==> src/rtl/usb_tx_pkt.sv <==
// usb_tx_pkt: arbitrates handshake and data requesters, sequencing PID, payload and CRC16 bytes into the USB byte sender
module usb_tx_pkt #(
  parameter int MAX_LEN = 8
) (
  input  logic       clk,
  input  logic       reset,
  input  logic       hs_req,
  input  logic [3:0] hs_pid,
  output logic       hs_done,
  input  logic       dat_req,
  input  logic [3:0] dat_pid,
  input  logic [3:0] dat_len,
  input  logic [7:0] dat_byte,
  output logic       dat_rd,
  output logic       dat_done,
  output logic [7:0] tx_data,
  output logic       tx_valid,
  input  logic       tx_ready,
  input  logic       tx_active
);
  typedef enum logic [2:0] {IDLE, PID, PAYLOAD, CRC_LO, CRC_HI, LAST, EOP, DONE} state_t;
  localparam logic [3:0] MAX = 4'(MAX_LEN);
  state_t state, state_n;
  logic [3:0] pid, len, cnt;
  logic [15:0] crc;
  logic is_hs, act_q, grant;
  logic [3:0] len_c;
  assign grant = state == IDLE && (hs_req || dat_req);
  assign len_c = dat_len > MAX ? MAX : dat_len;
  function automatic logic [15:0] crc16_byte(input logic [15:0] c, input logic [7:0] d);
    logic [15:0] r;
    r = c;
    for (int i = 0; i < 8; i++) r = (r[0] ^ d[i]) ? ((r >> 1) ^ 16'hA001) : (r >> 1);
    return r;
  endfunction
  // state register
  always_ff @(posedge clk)
    if (reset) state <= IDLE;
    else state <= state_n;
  // next state, byte mux, consume strobe and completion pulses
  always_comb begin
    state_n = state;
    tx_data = 8'h00;
    dat_rd = 1'b0;
    hs_done = 1'b0;
    dat_done = 1'b0;
    case (state)
      IDLE:    state_n = grant ? PID : IDLE;
      PID: begin
        tx_data = {~pid, pid};
        if (tx_ready) state_n = is_hs ? LAST : (len == 4'd0 ? CRC_LO : PAYLOAD);
      end
      PAYLOAD: begin
        tx_data = dat_byte;
        dat_rd = tx_ready;
        if (tx_ready && cnt + 4'd1 == len) state_n = CRC_LO;
      end
      CRC_LO: begin
        tx_data = ~crc[7:0];
        if (tx_ready) state_n = CRC_HI;
      end
      CRC_HI: begin
        tx_data = ~crc[15:8];
        if (tx_ready) state_n = LAST;
      end
      LAST:    state_n = tx_ready ? EOP : LAST;
      EOP:     state_n = (act_q && !tx_active) ? DONE : EOP;
      DONE: begin
        hs_done = is_hs;
        dat_done = !is_hs;
        state_n = IDLE;
      end
    endcase
  end
  // grant capture, CRC accumulation, byte count and the sender valid line
  always_ff @(posedge clk)
    if (reset) begin
      tx_valid <= 1'b0;
      crc <= 16'hFFFF;
      cnt <= 4'd0;
      pid <= 4'd0;
      len <= 4'd0;
      is_hs <= 1'b0;
      act_q <= 1'b0;
    end else begin
      act_q <= tx_active;
      if (grant) begin
        is_hs <= hs_req;
        pid <= hs_req ? hs_pid : dat_pid;
        len <= hs_req ? 4'd0 : len_c;
        crc <= 16'hFFFF;
        cnt <= 4'd0;
        tx_valid <= 1'b1;
      end
      if (state == PAYLOAD && tx_ready) begin
        crc <= crc16_byte(crc, dat_byte);
        cnt <= cnt + 4'd1;
      end
      if (state == LAST && tx_ready) tx_valid <= 1'b0;
    end
endmodule

==> config.mk <==
export PLATFORM = ihp-sg13g2
export DESIGN_NAME = usb_tx_pkt
export DESIGN_NICKNAME = d
export VERILOG_FILES = /design/src/rtl/usb_tx_pkt.sv
export SDC_FILE = /design/constraint.sdc
export NUM_CORES = 1
export LEC_CHECK = 0
export ABC_AREA = 1
export BUFFER_PORTS_ARGS = -buffer_cell sg13g2_buf_2
export CAP_MARGIN = 5
export CORE_AREA = 30 30 116 119
export CTS_CLUSTER_SIZE = 4
export DETAILED_ROUTE_END_ITERATION = 7
export DIE_AREA = 0 0 146 149
export PLACE_DENSITY = 0.81
export SYNTH_ARGS = -nofsm -noshare
export SYNTH_HDL_FRONTEND = slang
export SYNTH_SLANG_ARGS = --single-unit
==> constraint.sdc <==
create_clock -name clk -period 1.6 [get_ports clk]
set_clock_uncertainty 0.15 [all_clocks]
set_input_delay 0.32 -clock clk [delete_from_list [all_inputs] [get_ports clk]]
set_output_delay 0.32 -clock clk [all_outputs]
set_load 0.02 [all_outputs]
==> impl_metrics.toml, run 1 <==
[yosys]
netlist_area_um2 = 3940
synth.avg_cell_area_um2 = 14.0
yosysWarnings = 1
ys_seq_area_frac = 0.422
netlist_instances = 281
synthFlopType = "dfrbpq_1"
synth.distinct_cells = 26
synth-seq-cells = 34

[power_and_ir_drop]
powerDensity_nw_per_um2 = 624
total_power_uw = 3030
peakVddDrop_mv = 5.70
p_leak_uw = 0.178

[finish]
area_growth_pct = 23.0
multi_input_area_um2 = 2030
final_cell_mix = "nand2_1, buf_2, inv_1, tiehi, dfrbpq_1"
final_nets = 404
diodes = 0
utilization = 0.653
final_common_cell = "nand2_1"
fillers = 415
final_cells = 382
layout-drive-gt1-share = 0.183
regArea_um2 = 1670

[job]
cap_violations = 0

[sta]
post-route-min-period_ps = 1510
slew_viol_final = 0
max_slew_margin = 0.892
setup_ws_ps = 91.2
hold_violations = 0
drv_fanout = 0
setup_viol = 0
fmax_mhz = 663
tightest_slew_ps = 271
min_period_over_period = 0.943

[min_path]
hp-class = "input pin to flip-flop"

[detailed_routing]
wl_um = 8560
wl_per_cell_um = 22.4
vias = 2139
drt_iter0_markers = 162
via_per_inst = 5.60
wl_metal3_um = 3760
drtAntennaViolNets = 0
drt-metal2-wl_um = 4560
drc = 0
dr.pass1.iters = 4
wl_metal4_um = 235

[clock_network]
cts_hold_buf = 0
cts_max_path_buffers = 2
cts_sinks = 34
cts_buffers = 9
clkLatencyLatePin_ps = 230
clockRootBuffer = "buf_4"
path_clk_slew_ps = 40
htree_levels = 3
cts_tree = "done"

[placed_design]
portBuffers = 37
place_ws_ps = 5.74
dp.cells = 361
gp_congestion = 0.515
place_hpwl_um = 6900

[worst_setup_path]
required_ps = 1130
cp.arrival_ps = 1040
cp_max_fo = 8
worstSetupStartpointType = "flip-flop"
end_kind = "output port"
crit_type = "flip-flop to output port"

[global_routing]
antenna_found_initial = 0
gr-usage-all-layers = 0.0544
grt-ovfl-total = 0
grt_max_degree = 9
grt_pass1_wl_um = 13300
grt_pass1_vias = 2102

[floorplanning]
fp.dieH_um = 149
taps = 0
start_util = 0.531
io_pins = 38
die_w_um = 146
core_um2 = 7430
rows = 23
die_area_um2 = 21800

[outcome]
status = "completed"
==> cells in the mapped netlist, drive strengths merged, types with 4 or more instances <==
cell type	instances	area (um^2)
a21oi	27	245
a22oi	20	217
buf	10	92.5
dfrbpq	34	1670
inv	30	171
nand2	47	356
nand2b	15	142
nand3	12	109
nor2	17	138
nor2b	4	36.3
nor3	8	72.6
o21ai	19	172
xnor2	21	305
xor2	10	145
==> what timing repair did <==
| action | CTS | global route |
|---|---|---|
| resized for setup | 9 | 6 |
| setup endpoints to repair | 8 | 9 |
| pin swaps | 0 | 3 |
| setup buffers | 0 | 6 |
==> sequential cells by signal, indices dropped and copies added (netlist names) <==
name,cells
state,3
pid,4
tx_valid,1
crc,16
len,4
act_q,1
cnt,4
is_hs,1
==> power breakdown <==
part	total, uW	internal [uW]	switching, uW
Clock	428	217	210
Combinational	1150	451	696
Sequential	1460	1350	109
Total	3030	2010	1020
==> path summary, 6_finish.rpt <==
check / start / endpoint / slack, ps / depth (start not counted)
worst max-delay path: state[1] / tx_data[6] / 90 / 8
worst min-delay path: reset / cnt[2] / 90 / 2
worst max register to register: cnt[0] / state[1] / 150 / 9
worst min register to register: tx_valid / tx_valid / 170 / 2
==> per-layer routing <==
layer	global-route usage	vias to the layer above	share of wire
Metal5	0	-	0
Metal4	0	0	0.027
Metal3	0.0830	53	0.44
Metal2	0.142	960	0.53
Metal1	-	1126	-
==> metrics by stage <==
stage | instance area [um^2] | setup TNS (ps) | hold WS (ps)
final | 4850 | 0 | 91.0
after global placement | 4580 | 0 | 146
after global routing | 4850 | -37.3 | 87.2
after detailed placement | 4580 | 0 | 161
after floorplan | 4180 | 0 | 148
after CTS | 4770 | 0 | 84.0
==> cells by family after synthesis <==
kind of cell,count (synthesis),synth area share
compound gates,68,0.167
xor+xnor,31,0.114
buf+inv,40,0.0667
flops,34,0.422
other cells,1,0.00184
simple gates,107,0.228
==> layout make-up <==
cell class | instances | area share
multi-input cells | 206 | 0.418
flip-flops and latches | 34 | 0.344
repair buffers | 63 | 0.119
tie cells | 34 | 0.0508
inverters | 30 | 0.0351
clock buffers | 9 | 0.0269
clock inverters | 6 | 0.00673
==> worst max-delay path, cell delays in order (launching register included) <==
cell and delay [ps]:
dfrbpq_2 210, inv_1 70, nor2_2 70, inv_1 50, nor2_2 90, buf_8 110
a22oi_1 60, nand3_1 50, buf_2 100
No activity file was read; power rests on OpenSTA's default activity.
==> run 2: changes to the inputs <==
--- a/config.mk
+++ b/config.mk
@@ -13,6 +13,7 @@
 export DETAILED_ROUTE_END_ITERATION = 7
 export DIE_AREA = 0 0 146 149
 export PLACE_DENSITY = 0.81
+export SETUP_SLACK_MARGIN = 0.1
 export SYNTH_ARGS = -nofsm -noshare
 export SYNTH_HDL_FRONTEND = slang
 export SYNTH_SLANG_ARGS = --single-unit
==> run 2 against run 1 <==
Critical path depth decreased by 2. Register-to-register slack improved by 30 ps. Wire length increased by 4.3%. Critical path type unchanged. Via count increased by 1.3%. Non-clock buffer count increased by 7.
==> impl_metrics.toml, run 2 (synthesized netlist as in run 1, its figures left out) <==
[outcome]
status = "completed"

[sta]
slew_viol_final = 0
rsz0062_at_grt = "yes"
tightest_slew_ps = 279
drv_fanout = 0
min_period_over_period = 0.919
hold_violations = 0
fmax_mhz = 680
setup_viol = 0
post-route-min-period_ps = 1470
max_slew_margin = 0.889
timing.setup.tns_ps = 0

[floorplanning]
rows = 23
taps = 0
die_area_um2 = 21800
core_um2 = 7430
io_pins = 38
fp.dieH_um = 149
start_util = 0.531
die_w_um = 146

[global_routing]
grt_max_degree = 9
gr-usage-all-layers = 0.0553
grt-ovfl-total = 0
antenna_found_initial = 0
grt_pass1_vias = 2123
grt_pass1_wl_um = 13500

[finish]
layout-drive-gt1-share = 0.211
multi_input_area_um2 = 2030
final_common_cell = "buf_2"
top_register = "crc"
final_cells = 389
final_cell_mix = "buf_2, nand2_1, tiehi"
fillers = 409
final_nets = 411
regArea_um2 = 1680
diodes = 0
area_growth_pct = 25.7
design_area_um2 = 4960
largest_reg_flops = 16

[clock_network]
clockRootBuffer = "buf_4"
clkLatencyLatePin_ps = 230
path_clk_slew_ps = 40
cts_sinks = 34
cts_max_path_buffers = 2
cts_hold_buf = 0
cts_tree = "done"
htree_levels = 3
cts_buffers = 9

[worst_setup_path]
end_kind = "output port"
cp_max_fo = 8
max_stage_delay_ps = 200
cp.arrival_ps = 1000
path_cells = "buf_2 -> nor3_2 -> buf_8 -> a22oi_1 -> nand3_1 -> buf_2"
required_ps = 1130
worstSetupStartpointType = "flip-flop"
slowest_stage = "dfrbpq_2"
crit_type = "flip-flop to output port"
crit_top_cell = "buf_2"

[detailed_routing]
wl_um = 8920
dr.pass1.iters = 4
drc = 0
drt_iter0_markers = 190
vias = 2167
via_per_inst = 5.57
drtAntennaViolNets = 0
wl_per_cell_um = 22.9

[placed_design]
dp.cells = 361
gp_congestion = 0.515
place_hpwl_um = 6900
portBuffers = 37
place_area_um2 = 4580

[job]
cap_violations = 0

[power_and_ir_drop]
powerDensity_nw_per_um2 = 624
total_power_uw = 3090
peakVddDrop_mv = 4.07
p_leak_uw = 0.175

[min_path]
hp-class = "input pin to flip-flop"
[run 2: cell types whose count changed in the layout (fill, tap and decap cells not counted), sizes merged]
cell / change
buf: +7
[run 2: layout make-up]
type / count / area share
repair buffers: 70 / 0.134
inverters: 30 / 0.0351
tie cells: 34 / 0.0498
clock buffers: 9 / 0.0264
multi-input cells: 206 / 0.410
clock inverters: 6 / 0.00659
flip-flops and latches: 34 / 0.338
[run 2: repair_timing]
action                                  CTS  global route
resized for setup                        16            12
pin swaps                                 3            12
setup buffers                             4             9
endpoints found under the setup margin    9            32
endpoints found under the hold margin     0             0
[run 2: path summary, 6_finish.rpt]
kind | slack [ps] | from | to | cells after the start
hold reg to reg | 170 | tx_valid | tx_valid | 2
setup / recovery | 130 | state[1] | tx_data[6] | 6
hold / removal | 90 | reset | cnt[2] | 2
setup reg to reg | 180 | cnt[1] | state[1] | 9
[run 2: per-layer routing]
| metal | global-route usage | vias to the layer above | wire (um) |
|---|---|---|---|
| Metal2 | 0.146 | 946 | 4630 |
| Metal4 | 0 | 0 | 501 |
| Metal5 | 0 | - | 0 |
| Metal1 | - | 1142 | - |
| Metal3 | 0.0831 | 79 | 3790 |
[run 2: metrics by stage]
step / hold slack (ps) / worst slack (ps) / utilization
2_1_floorplan: 148 / 231 / -
3_3_place_gp: 146 / 91.4 / 0.617
3_5_place_dp: 161 / 5.74 / 0.617
4_1_cts: 84.0 / 105 / 0.653
5_1_grt: 87.2 / 37.3 / 0.667
6_report: 89.5 / 130 / 0.667
[run 2: worst max-delay path, delay by kind of cell (launching register included)]
family	cells	cell delay, ps
flops	1	200
simple gates	2	170
compound gates	1	80
buf+inv	3	310
[run 2: where the power goes]
group | internal (uW) | total, uW | switching, uW
logic | 492 | 1210 | 717
clock network | 217 | 428 | 211
registers | 1350 | 1460 | 105
total | 2060 | 3090 | 1030
